===== config.mk =====
export PLATFORM = asap7
export DESIGN_NAME = ucsbece154b_fetch_buffer
export DESIGN_NICKNAME = d
export VERILOG_FILES = /design/src/rtl/ucsbece154b_fetch_buffer.sv
export SDC_FILE = /design/constraint.sdc
export NUM_CORES = 1
export LEC_CHECK = 0
export ABC_AREA = 1
export BUFFER_PORTS_ARGS = -buffer_cell BUFx2_ASAP7_75t_R
export CAP_MARGIN = 20
export CORE_MARGIN = 1.5
export CORE_UTILIZATION = 54
export CORNER = BC
export CTS_CLUSTER_DIAMETER = 5
export CTS_CLUSTER_SIZE = 14
export DETAILED_ROUTE_END_ITERATION = 8
export PLACE_DENSITY = 0.73
export SYNTH_ARGS = -nofsm -noshare
export SYNTH_HDL_FRONTEND = slang
export SYNTH_SLANG_ARGS = --single-unit

===== constraint.sdc =====
# times in ps, capacitances in fF
create_clock -name clk -period 469 [get_ports clk]
set_clock_uncertainty 15 [all_clocks]
set_input_delay 140.7 -clock clk [delete_from_list [all_inputs] [get_ports clk]]
set_output_delay 140.7 -clock clk [all_outputs]
set_load 5 [all_outputs]

===== src/rtl/ucsbece154b_fetch_buffer.sv =====
// Instruction prefetch buffer: fetches sequential words from a variable-latency
// memory into a DEPTH-entry {pc, instr} FIFO and refetches on redirect.
module ucsbece154b_fetch_buffer #(
    parameter int unsigned DEPTH    = 4,
    parameter logic [31:0] RESET_PC = 32'h0001_0000
) (
    input  logic        clk,
    input  logic        reset,
    output logic        mem_req_o,
    output logic [31:0] mem_addr_o,
    input  logic        mem_ack_i,
    input  logic [31:0] mem_rdata_i,
    output logic        instr_valid_o,
    output logic [31:0] instr_o,
    output logic [31:0] pc_o,
    input  logic        instr_ready_i,
    input  logic        redirect_i,
    input  logic [31:0] redirect_pc_i
);

    localparam int unsigned PW   = (DEPTH > 1) ? $clog2(DEPTH) : 1;
    localparam int unsigned CW   = PW + 1;
    localparam logic [CW-1:0] FULL = CW'(DEPTH);
    localparam logic [31:0]   NOP  = 32'h0000_0013;

    typedef enum logic [1:0] {IDLE, REQ, DRAIN} state_t;

    state_t        state_q, state_d;
    logic [CW-1:0] count_q, count_d;
    logic [PW-1:0] head_q, head_d;
    logic [PW-1:0] tail_q, tail_d;
    logic [31:0]   fetch_pc_q, fetch_pc_d;
    logic [31:0]   req_addr_q, req_addr_d;

    logic [31:0]   pc_mem    [DEPTH];
    logic [31:0]   instr_mem [DEPTH];

    logic          push, pop;
    logic [CW-1:0] count_next;

    assign instr_valid_o = (count_q != '0);
    assign instr_o       = instr_valid_o ? instr_mem[head_q] : NOP;
    assign pc_o          = instr_valid_o ? pc_mem[head_q] : 32'h0;
    assign mem_req_o     = (state_q != IDLE);
    assign mem_addr_o    = req_addr_q;

    // Only REQ owns a reserved slot; ack data seen in DRAIN belongs to a stale fetch.
    assign push       = (state_q == REQ) && mem_ack_i && !redirect_i;
    assign pop        = instr_valid_o && instr_ready_i && !redirect_i;
    assign count_next = count_q + CW'(push) - CW'(pop);

    always_comb begin
        state_d    = state_q;
        count_d    = count_next;
        head_d     = pop  ? head_q + PW'(1) : head_q;
        tail_d     = push ? tail_q + PW'(1) : tail_q;
        fetch_pc_d = fetch_pc_q;
        req_addr_d = req_addr_q;

        case (state_q)
            IDLE: begin
                if (redirect_i) begin
                    fetch_pc_d = redirect_pc_i;
                    req_addr_d = redirect_pc_i;
                    state_d    = REQ;
                end else if (count_next < FULL) begin
                    req_addr_d = fetch_pc_q;
                    state_d    = REQ;
                end
            end
            REQ: begin
                if (redirect_i) begin
                    fetch_pc_d = redirect_pc_i;
                    if (mem_ack_i) begin
                        req_addr_d = redirect_pc_i;
                    end else begin
                        state_d = DRAIN;
                    end
                end else if (mem_ack_i) begin
                    fetch_pc_d = req_addr_q + 32'd4;
                    if (count_next < FULL) begin
                        req_addr_d = req_addr_q + 32'd4;
                    end else begin
                        state_d = IDLE;
                    end
                end
            end
            DRAIN: begin
                if (redirect_i) begin
                    fetch_pc_d = redirect_pc_i;
                end
                if (mem_ack_i) begin
                    req_addr_d = redirect_i ? redirect_pc_i : fetch_pc_q;
                    state_d    = REQ;
                end
            end
            default: state_d = IDLE;
        endcase

        if (redirect_i) begin
            count_d = '0;
            head_d  = '0;
            tail_d  = '0;
        end
    end

    always_ff @(posedge clk or negedge reset) begin
        if (!reset) begin
            state_q    <= IDLE;
            count_q    <= '0;
            head_q     <= '0;
            tail_q     <= '0;
            fetch_pc_q <= RESET_PC;
            req_addr_q <= RESET_PC;
        end else begin
            state_q    <= state_d;
            count_q    <= count_d;
            head_q     <= head_d;
            tail_q     <= tail_d;
            fetch_pc_q <= fetch_pc_d;
            req_addr_q <= req_addr_d;
        end
    end

    always_ff @(posedge clk) begin
        if (push) begin
            pc_mem[tail_q]    <= req_addr_q;
            instr_mem[tail_q] <= mem_rdata_i;
        end
    end

endmodule


; Word-level counts from Yosys, hierarchy flattened
; Memories as Yosys holds them, arrays and structs flattened.
; Cells that the tools add are included.
; Widths: inputs -> output; s select.
[totals]
ram_bits = 256
out_inout_bits = 98
wordCells = 68
register_bits = 73
in_bits = 69
n_memories = 2
[mem_list]
columns = memory, depth, width, read_ports, rd_ports_with_merged_regs, wr, line
row1 = instr_mem, 4, 32, 1, 0, 1, 36  ; logic [31:0] instr_mem [DEPTH];
row2 = pc_mem, 4, 32, 1, 0, 1, 35  ; logic [31:0] pc_mem [DEPTH];
[op_classes]
n_lt_le_gt_ge = 1
add_sub_neg = 5
eq_ne = 9
n_reduce_logical = 16
muxes = 29
[ops]
columns = operator, n
row1 = $mux 32, 12
row2 = $pmux 32 s3, 1
row3 = $pmux 32 s2, 1
row4 = $add 32x3->32 const B, 1
row5 = $mux 2, 11
row6 = $ne 3x3->1 const B, 4
row7 = $reduce_and 5->1, 2
row8 = $reduce_bool 2->1, 4
row9 = $pmux 2 s3, 1
row10 = $reduce_bool 3->1, 2
row11 = $add 2x1->2 const B, 2
row12 = $logic_and 1x1->1, 4
row13 = $ne 2x2->1 const B, 2
row14 = $add 3x1->3, 1
row15 = $lt 3x3->1 const B, 1
row16 = $mux 3, 1
row17 = $ne 3x2->1 const B, 1
row18 = $sub 3x1->3, 1
row19 = $eq 2x1->1 const B, 1
row20 = $eq 2x2->1 const B, 1
row21 = $logic_not 2->1, 1
row22 = $mux 1, 2
row23 = $reduce_and 2->1, 1
row24 = $reduce_or 2->1, 1
row25 = $logic_not 1->1, 1

; Depth between registers and ports, before layout
; Gate-level depths: netlist of run 1.
[depth]
depth_word = 10
mapped_depth = 17
ltp_nobuf = 16

; Worst setup path after synthesis of run 1
; No wires, ideal clock.
[synth_timing]
path_type = input to register
startpoint = input redirect_i
endpoint = register req_addr_q[30] (netlist: mem_addr_o[30])
setup_time_ps = 15.1
stages = 17
setup_slack_ps = 33.8
path_buffers = 2
arrival_time_ps = 405.1
t_required_ps = 438.9
path_cell_list = BUFx4f > INVx4 > NAND2x2 > NOR2x2 > INVx2 > AND2x4 > AOI21x1 > INVx1 > NAND2x1 > FAx1 > XOR2x2 > NOR2x2 > OAI21x1 > NAND2x1 > BUFx3 > AND2x2 > AOI21x1
[synth_via]
elab_chain_cells = 7
word_cells_on_any_way = 14
classes_between = 2 x add/sub / 1 x order compare / 2 x eq/ne / 5 x mux / 4 x reduce/logical
[synth_rtl]
columns = element, line
row1 = "start, declared", 17  ; input logic redirect_i,
row2 = $logic_not 1->1, "48, 49"
row3 = $logic_and 1x1->1, 48  ; assign push = (state_q == REQ) && mem_ack_i && !redirect_i;
row4 = $add 3x1->3, 50  ; assign count_next = count_q + CW'(push) - CW'(pop);
row5 = $sub 3x1->3, 50
row6 = $lt 3x3->1, "66, 81"
row7 = $ne 3x3->1 (no source line) or $ne 3x2->1 (tied branches), --
row8 = $reduce_and 5->1 (no source line), --
row9 = "end signal, assigned", 121  ; req_addr_q <= req_addr_d;
row10 = "end, declared", 33  ; logic [31:0] req_addr_q, req_addr_d;
; Several ways; a longest one is shown, not always the timed one. The select of a mux whose other input is x is not followed.
; A chain may end at the register's enable or synchronous reset.

; Worst setup path after layout of run 1
[layout_timing]
startpoint = register head_q[0]
endpoint = output instr_o[16]
[layout_via]
elab_chain_cells = 2
[layout_rtl]
columns = element, line
row1 = "start, declared", 30  ; logic [PW-1:0] head_q, head_d;
row2 = "start signal, assigned", 111  ; head_q <= '0;
row3 = "start signal, assigned", 118  ; head_q <= head_d;
row4 = $mem_v2 4x32, --
row5 = $mux 32, 42  ; assign instr_o = instr_valid_o ? instr_mem[head_q] : NOP;
row6 = "end, declared", 14  ; output logic [31:0] instr_o,
; Every way passes these cells.

==> impl_metrics.py, run 1 <==
metrics = {
    "worst_setup_path": {
        "critPathArrivalTime_ps": 286,
        "crit_family": "buffers and inverters",
        "cp-end-kind": "output port",
        "worstPathRequired_ps": 313,
        "crit_buf_inv": 2,
        "path_max_fanout": 127,
        "cp_slowest_stage_delay_ps": 51,
        "start_kind": "flop",
        "ff2ff_setup_slack_ps": 100,
        "crit_chain": "BUFx6f, AO21x1, AO21x1, AOI21x1, BUFx2",
        "r2r_end": "mem_addr_o[7]$_DFFE_PN0P_",
        "r2r_cells": 15,
        "timing.rr.start": "state_q[0]$_DFFE_PN0P_",
        "crit_top_cell": "AO21x1",
        "critical_path_class": "reg2out",
        "slowest_stage": "DFFASRHQNx1",
        "startpoint": "head_q[0]$_DFFE_PN0P_",
    },
    "clock_tree": {
        "numCtsBuffers": 43,
        "htree_levels": 2,
        "clock_sinks": 329,
        "cts_resized": 0,
        "cts.root.buffer_cell": "BUFx4",
        "insertion_delay_ps": 77,
        "clk_pin_slew_ps": 15,
        "cts_tree": "built",
        "cts_setup_buffers": 0,
        "hold_buffers": 0,
        "clock_tree.buffer_depth": 3,
    },
    "timing": {
        "timing.final.ws_setup_ps": 27.5,
        "tightest_slew_ps": 158,
        "rsz0062_at_grt": "false",
        "fin_tns_setup_ps": 0,
        "period_share_pct": 94.1,
        "setup_viol": 0,
        "fmax_mhz": 2260,
        "timing.final.crit_period_ps": 442,
        "hold_ws_ps": 29.7,
        "slew_headroom_pct": 50.7,
        "slew_violations": 0,
        "hold_viol": 0,
    },
    "place": {
        "place_hpwl_um": 3180,
        "pre_cts_slack_ps": 30.5,
        "gp_congestion": 0.560,
        "io_buffers": 166,
        "dp_cells": 2064,
    },
    "drt": {
        "wl_per_cell_um": 2.28,
        "first_iter_violations": 346,
        "vias": 16100,
        "finalWirelength_um": 4880,
        "ant_nets": 0,
        "via_per_inst": 7.52,
        "drc_errors": 0,
        "dr.pass1.iters": 4,
    },
    "synth": {
        "syn_inst": 1771,
        "ys.warnings.count": 1,
        "synth_seq_cells": 329,
        "synth_cell_types": 39,
        "syn_area_um2": 235,
        "syn_avg_cell_area_um2": 0.133,
        "ys_seq_area_share_pct": 43.5,
    },
    "cells_and_area": {
        "area_growth_syn_to_layout_pct": 10.9,
        "layout_common_cells": "AO21x1 (307), NAND2x1 (295), OA21x2 (257), DFFHQNx1 (256), BUFx2 (169)",
        "final_cells": 2143,
        "final_common_cell": "AO21x1",
        "final.fill_count": 2279,
        "layout-drive-gt1-share_pct": 30.6,
        "nets": 2027,
        "antennaDiodeCount": 0,
    },
    "job": {
        "maxCapViolCount": 0,
    },
    "min_path": {
        "min_path_cells": 2,
        "min_to": "pc_mem[3][26]$_DFFE_PP_",
        "hp-start": "pc_mem[3][26]$_DFFE_PP_",
        "min_path_type": "reg2reg",
    },
    "floorplanning": {
        "die_w_um": 23.9,
        "design.core.area_um2": 428,
        "initial_core_util_pct": 55.0,
        "io_pins": 167,
        "die_h_um": 23.9,
        "fp-row-count": 76,
        "die_area_um2": 570,
    },
    "global_routing": {
        "grt_max_degree": 128,
        "grt_pass1_wl_um": 7730,
        "grtUsageTotal_pct": 10.3,
        "grt_pass1_vias": 14900,
        "grt_overflow": 0,
    },
    "power_and_ir_drop": {
        "powerDensity_nw_per_um2": 22900,
        "p_leak_nw": 154,
        "totalPowerFinal_mw": 5.98,
        "vdd_ir_drop_max_mv": 6.86,
    },
    "outcome": {
        "status": "finished clean",
    },
}
==> kinds of logic (layout without fill, tap and decap cells) <==
| family | after synthesis | count (layout) | synth area share, % |
|---|---|---|---|
| other | 1 | 73 | 0.0186 |
| AOI/OAI and AO/OA | 725 | 725 | 30.7 |
| and+or+nand+nor | 466 | 466 | 17.8 |
| xor gates and xnor gates | 13 | 13 | 0.886 |
| adders and majority gates | 1 | 1 | 0.0867 |
| DFF | 329 | 329 | 43.5 |
| buffers and inverters | 236 | 384 | 7.00 |
==> cells in the mapped netlist, drive strengths merged <==
library cell	count	area, um^2
AND2	33	3.00
AND3	23	2.01
AO21	311	27.3
AO22	7	0.919
AO221	5	0.729
AO32	1	0.117
AOI21	122	14.2
AOI211	1	0.175
AOI22	3	0.437
AOI221	1	0.204
BUF	129	11.6
DFFASRHQN	73	27.7
DFFHQN	256	74.6
FA	1	0.204
INV	107	4.83
NAND2	303	26.9
NAND3	4	0.642
NOR2	97	8.72
NOR3	3	0.481
OA21	257	26.2
OA211	1	0.117
OA22	1	0.146
OAI21	15	1.75
OR2	1	0.0875
OR3	1	0.0875
OR4	1	0.102
TIEHI	1	0.0437
XOR2	13	2.08
==> per-layer routing <==
metal,routed length [um],track usage [%]
M3,2300,20.3
M2,1930,25.2
M6,0,0
M7,0,0
M5,137,2.00
M4,518,2.91
==> power by group <==
group / internal [mW] / switching (mW)
registers: 1.81 / 0.303
clock network: 0.630 / 0.467
logic: 1.22 / 1.56
total: 3.65 / 2.33
==> registers in the layout, indices dropped and copies added, names as in the netlist <==
name        flops
instr_mem     128
tail_q          2
fetch_pc_q     32
count_q         3
head_q          2
state_q         2
mem_addr_o     32
pc_mem        128
==> cell type report <==
| cell class | count | area [um^2] | share of cell area, % |
|---|---|---|---|
| multi-input cells | 1205 | 117 | 44.7 |
| inverters | 107 | 4.88 | 1.87 |
| well taps | 152 | 4.43 | 1.70 |
| clock inverters | 21 | 3.22 | 1.23 |
| flip-flops and latches | 329 | 102 | 39.2 |
| repair buffers | 198 | 15.8 | 6.04 |
| tie cells | 73 | 3.19 | 1.22 |
| clock buffers | 58 | 10.6 | 4.05 |
==> metrics by stage <==
step                util [%]  area [um^2]
floorplan                  -          239
global placement        57.8          247
detailed placement      57.8          247
CTS                     61.1          261
global route            61.1          261
finish                  61.1          261
==> how the worst max path moves through the flow <==
stage | to | slack [ps] | cells after the start
after detailed placement | mem_addr_o[7]$_DFFE_PN0P_ | 30 | 15
after floorplan | mem_addr_o[30]$_DFFE_PN0P_ | 34 | 17
final | instr_o[16] | 27 | 5
after global placement | mem_addr_o[7]$_DFFE_PN0P_ | 36 | 15
after CTS | instr_o[28] | 26 | 5
after global routing | pc_o[18] | 14 | 5
==> worst min-delay path, delay by kind of cell, from the launching register on <==
kind / cells / cell delay [ps]
DFF: 1 / 38
AOI/OAI and AO/OA: 1 / 11
and+or+nand+nor: 1 / 7
(Power assumes the default switching activity.)
==> run 2, diff against run 1 <==
--- a/config.mk
+++ b/config.mk
@@ -11,6 +11,7 @@
 export CORE_MARGIN = 1.5
 export CORE_UTILIZATION = 54
 export CORNER = BC
+export CTS_BUF_LIST = BUFx8_ASAP7_75t_R
 export CTS_CLUSTER_DIAMETER = 5
 export CTS_CLUSTER_SIZE = 14
 export DETAILED_ROUTE_END_ITERATION = 8
==> run 2 against run 1 <==
Clock power shrank 11%; setup slack better by 1.6 ps; combinational power about the same; wire length about the same; critical path type unchanged.
==> impl_metrics.py, run 2 (synthesis results as in run 1) <==
metrics = {
    "drt": {
        "vias": 16100,
        "ant_nets": 0,
        "finalWirelength_um": 4880,
        "wl_per_cell_um": 2.28,
        "via_per_inst": 7.51,
        "drc_errors": 0,
        "first_iter_violations": 327,
        "dr.pass1.iters": 4,
    },
    "timing": {
        "setup_viol": 0,
        "tightest_slew_ps": 168,
        "slew_violations": 0,
        "hold_viol": 0,
        "period_share_pct": 93.8,
        "slew_headroom_pct": 47.6,
        "rsz0062_at_grt": "false",
        "fmax_mhz": 2270,
        "fin_tns_setup_ps": 0,
        "timing.final.crit_period_ps": 440,
    },
    "min_path": {
        "min_path_type": "reg2reg",
    },
    "power_and_ir_drop": {
        "p_leak_nw": 153,
        "vdd_ir_drop_max_mv": 6.85,
        "powerDensity_nw_per_um2": 22600,
    },
    "floorplanning": {
        "fp-row-count": 76,
        "design.core.area_um2": 428,
        "io_pins": 167,
        "die_w_um": 23.9,
        "die_h_um": 23.9,
        "die_area_um2": 570,
        "initial_core_util_pct": 55.0,
    },
    "worst_setup_path": {
        "r2r_cells": 15,
        "worstPathRequired_ps": 313,
        "slowest_stage": "DFFASRHQNx1",
        "cp-endpoint": "pc_o[30]",
        "ff2ff_setup_slack_ps": 100,
        "cp-end-kind": "output port",
        "crit_top_cell": "AO21x1",
        "critPathArrivalTime_ps": 284,
        "cp_slowest_stage_delay_ps": 51,
        "startpoint": "head_q[0]$_DFFE_PN0P_",
        "start_kind": "flop",
        "path_max_fanout": 127,
        "crit_chain": "BUFx6f, AO21x1, AO21x1, AOI21x1, BUFx2",
        "critical_path_class": "reg2out",
        "r2r_end": "mem_addr_o[7]$_DFFE_PN0P_",
        "timing.rr.start": "state_q[0]$_DFFE_PN0P_",
    },
    "global_routing": {
        "grtUsageTotal_pct": 10.3,
        "grt_pass1_vias": 14900,
        "grt_pass1_wl_um": 7730,
        "grt_overflow": 0,
        "grt_max_degree": 128,
    },
    "cells_and_area": {
        "area_growth_syn_to_layout_pct": 10.3,
        "layout-drive-gt1-share_pct": 30.4,
        "layout_common_cells": "AO21x1 (307), NAND2x1 (295), OA21x2 (257), DFFHQNx1 (256), BUFx2 (166)",
        "antennaDiodeCount": 0,
        "reg_top3": "instr_mem (128), pc_mem (128)",
        "final_common_cell": "AO21x1",
        "final_cells": 2143,
        "nets": 2027,
    },
    "job": {
        "maxCapViolCount": 0,
    },
    "clock_tree": {
        "htree_levels": 2,
        "numCtsBuffers": 43,
        "cts_tree": "built",
        "clock_tree.buffer_depth": 3,
        "hold_buffers": 0,
        "clk_pin_slew_ps": 14,
        "cts_setup_buffers": 0,
        "insertion_delay_ps": 66,
        "cts_resized": 0,
        "clock_sinks": 329,
        "cts.root.buffer_cell": "BUFx8",
    },
    "outcome": {
        "status": "finished clean",
    },
    "place": {
        "gp_congestion": 0.560,
        "place_hpwl_um": 3180,
        "dp_cells": 2064,
        "io_buffers": 166,
    },
}
[run 2: metal layers]
metal  global-route usage (%)  wire length [um]
M2                       25.2              1960
M3                       20.3              2290
M4                       2.62               489
M5                       2.28               148
M6                          0                 0
M7                          0                 0
[run 2: worst max-delay path, delay by kind of cell, from the launching register on]
family / cells / cell delay (ps)
buffers and inverters: 2 / 67
AOI/OAI and AO/OA: 3 / 62
DFF: 1 / 51
[run 2: layout make-up]
class                   instances  area [um^2]
repair buffers                198         15.8
flip-flops and latches        329          102
inverters                     107         4.88
clock buffers                  48         8.40
clock inverters                31         3.88
tie cells                      73         3.19
well taps                     152         4.43
fillers                      2283          168
multi-input cells            1205          117
[run 2: worst min path at each step]
| stage | start | endpoint | slack (ps) | cells past startpoint |
|---|---|---|---|---|
| after floorplan | instr_mem[3][10]$_DFFE_PP_ | instr_mem[3][10]$_DFFE_PP_ | 28 | 2 |
| after global placement | instr_mem[3][15]$_DFFE_PP_ | instr_mem[3][15]$_DFFE_PP_ | 29 | 2 |
| after detailed placement | instr_mem[3][16]$_DFFE_PP_ | instr_mem[3][16]$_DFFE_PP_ | 29 | 2 |
| after CTS | pc_mem[3][26]$_DFFE_PP_ | pc_mem[3][26]$_DFFE_PP_ | 30 | 2 |
| after global routing | instr_mem[3][22]$_DFFE_PP_ | instr_mem[3][22]$_DFFE_PP_ | 31 | 2 |
| final | pc_mem[3][26]$_DFFE_PP_ | pc_mem[3][26]$_DFFE_PP_ | 30 | 2 |
[run 2: power breakdown]
group	internal [mW]	switching (mW)	leakage, nW
clock network	0.506	0.468	9.50
logic	1.22	1.56	100
registers	1.81	0.303	42.9
[run 2: stage by stage]
stage / setup WS [ps] / utilization (%) / hold WS [ps] / power [mW] / cell area, um^2
floorplan: 33.8 / - / 28.3 / 4.46 / 239
global placement: 35.9 / 57.8 / 29.1 / 4.90 / 247
detailed placement: 30.5 / 57.8 / 29.1 / 4.93 / 247
CTS: 37.7 / 60.7 / 29.7 / 5.89 / 260
global route: 28.0 / 60.7 / 30.6 / 6.06 / 260
finish: 29.1 / 60.7 / 29.7 / 5.86 / 260
==> run 3, diff against run 2 <==
--- a/config.mk
+++ b/config.mk
@@ -6,16 +6,20 @@
 export NUM_CORES = 1
 export LEC_CHECK = 0
 export ABC_AREA = 1
+export ABC_CLOCK_PERIOD_IN_PS = 469
 export BUFFER_PORTS_ARGS = -buffer_cell BUFx2_ASAP7_75t_R
 export CAP_MARGIN = 20
+export CELL_PAD_IN_SITES_DETAIL_PLACEMENT = 1
+export CELL_PAD_IN_SITES_GLOBAL_PLACEMENT = 2
 export CORE_MARGIN = 1.5
-export CORE_UTILIZATION = 54
+export CORE_UTILIZATION = 41
 export CORNER = BC
 export CTS_BUF_LIST = BUFx8_ASAP7_75t_R
 export CTS_CLUSTER_DIAMETER = 5
 export CTS_CLUSTER_SIZE = 14
 export DETAILED_ROUTE_END_ITERATION = 8
-export PLACE_DENSITY = 0.73
+export PLACE_DENSITY = 0.81
+export SLEW_MARGIN = 0
 export SYNTH_ARGS = -nofsm -noshare
 export SYNTH_HDL_FRONTEND = slang
 export SYNTH_SLANG_ARGS = --single-unit
==> run 3 against run 2 <==
Via count is 0.43% higher; sequential power hardly changed; cell count increased by 2.1%; total power increased by 2.1%; critical endpoint is now instr_o[0]; largest cell class unchanged.
==> impl_metrics.py, run 3 (synthesis results as in run 1) <==
metrics = {
    "power_and_ir_drop": {
        "clkPwrFrac_pct": 17.9,
        "p_leak_nw": 155,
        "p_int_mw": 3.61,
        "switching_share_pct": 39.7,
        "totalPowerFinal_mw": 5.98,
        "powerDensity_nw_per_um2": 22800,
        "vdd_ir_drop_max_mv": 5.86,
        "power.share.sequential_pct": 35.3,
        "p_switching_mw": 2.38,
        "p_comb_share_pct": 46.8,
    },
    "worst_setup_path": {
        "r2r_cells": 16,
        "startpoint": "head_q[0]$_DFFE_PN0P_",
        "r2r_end": "mem_addr_o[27]$_DFFE_PN0P_",
        "critical_path_class": "reg2out",
        "critPathArrivalTime_ps": 285,
        "timing.rr.start": "state_q[1]$_DFFE_PN0P_",
        "cp-endpoint": "instr_o[0]",
        "start_kind": "flop",
        "cp-end-kind": "output port",
        "path_max_fanout": 127,
        "ff2ff_setup_slack_ps": 106,
        "worstPathRequired_ps": 313,
    },
    "drt": {
        "dr.pass1.iters": 4,
        "ant_nets": 0,
        "drc_errors": 0,
        "via_per_inst": 7.39,
        "wl_per_cell_um": 2.49,
        "finalWirelength_um": 5460,
        "vias": 16200,
        "first_iter_violations": 245,
    },
    "cells_and_area": {
        "reg_top3": "instr_mem (128), pc_mem (128)",
        "area_growth_syn_to_layout_pct": 11.6,
        "antennaDiodeCount": 0,
        "layout-drive-gt1-share_pct": 31.2,
        "layout_common_cells": "AO21x1 (307), NAND2x1 (295), OA21x2 (257), DFFHQNx1 (256), BUFx2 (166)",
        "final.fill_count": 3685,
        "nets": 2041,
        "final_common_cell": "AO21x1",
        "fin_util_pct": 46.2,
    },
    "floorplanning": {
        "die_w_um": 27.0,
        "io_pins": 167,
        "design.core.area_um2": 568,
        "initial_core_util_pct": 41.4,
        "die_h_um": 27.0,
        "fp-row-count": 88,
        "die_area_um2": 727,
    },
    "clock_tree": {
        "htree_levels": 2,
        "cts_setup_buffers": 0,
        "insertion_delay_ps": 67,
        "clock_sinks": 329,
        "numCtsBuffers": 51,
        "clock_tree.buffer_depth": 3,
        "cts_tree": "built",
        "clk_pin_slew_ps": 13,
        "cts_resized": 0,
        "hold_buffers": 0,
        "cts.root.buffer_cell": "BUFx8",
    },
    "timing": {
        "timing.final.crit_period_ps": 440,
        "period_share_pct": 93.9,
        "setup_viol": 0,
        "slew_headroom_pct": 46.6,
        "rsz0062_at_grt": "false",
        "fin_tns_setup_ps": 0,
        "tightest_slew_ps": 171,
        "fmax_mhz": 2270,
        "slew_violations": 0,
        "hold_viol": 0,
    },
    "global_routing": {
        "grt_pass1_wl_um": 8450,
        "grt_overflow": 0,
        "grtUsageTotal_pct": 8.88,
        "grt_max_degree": 128,
        "grt_pass1_vias": 15500,
    },
    "place": {
        "place_hpwl_um": 3580,
        "io_buffers": 166,
        "gp_congestion": 0.534,
    },
    "outcome": {
        "status": "finished clean",
    },
    "min_path": {
        "hp-start": "pc_mem[3][15]$_DFFE_PP_",
        "min_path_type": "reg2reg",
    },
    "job": {
        "maxCapViolCount": 0,
    },
}
run 3: worst min path at each step:
stage	endpoint	depth (start not counted)	slack, ps
3_3_place_gp	instr_mem[3][20]$_DFFE_PP_	2	29
4_1_cts	pc_mem[3][3]$_DFFE_PP_	2	30
6_report	pc_mem[3][15]$_DFFE_PP_	2	30
2_1_floorplan	instr_mem[3][10]$_DFFE_PP_	2	28
3_5_place_dp	pc_mem[3][2]$_DFFE_PP_	2	29
5_1_grt	pc_mem[3][17]$_DFFE_PP_	2	31
run 3: routing by layer:
metal  up-vias  track usage (%)  wire [um]
M1        6225                -          -
M2        9136             21.8       2380
M3         643             17.2       2520
M4         165             2.54        404
M5           0             1.84        152
M6           0                0          0
M7           -                0          0
run 3: layout make-up:
type,instances,area [um^2],area share (%)
multi-input cells,1205,117,44.4
inverters,107,4.88,1.86
repair buffers,204,16.6,6.31
tie cells,73,3.19,1.22
clock inverters,39,4.32,1.64
flip-flops and latches,329,102,38.9
clock buffers,55,9.62,3.66
well taps,176,5.13,1.95
run 3: power by group through the flow:
stage          registers, mW  clock network, mW  logic [mW]
4_1_cts                 2.11               1.09        2.83
2_1_floorplan           2.11                  0        2.35
3_5_place_dp            2.15                  0        2.82
6_report                2.11               1.07        2.80
5_1_grt                 2.14               1.12        2.94
3_3_place_gp            2.14                  0        2.80
run 3: critical path: stages, from the launching register on:
cell	delay [ps]
DFFASRHQNx1	51
BUFx6f	44
AO21x1	33
AO21x1	16
AO21x1	17
BUFx2	21
run 3: stage by stage:
step                      std cells  setup slack (ps)  cell area (um^2)  hold WS (ps)
after floorplan                1843              33.8               239          28.3
after global placement         2094              33.5               249          29.1
after detailed placement       2094              31.7               249          29.2
after CTS                      2188              37.3               263          29.9
after global routing           2188              18.5               263          30.6
final                          2188              28.8               263          29.8
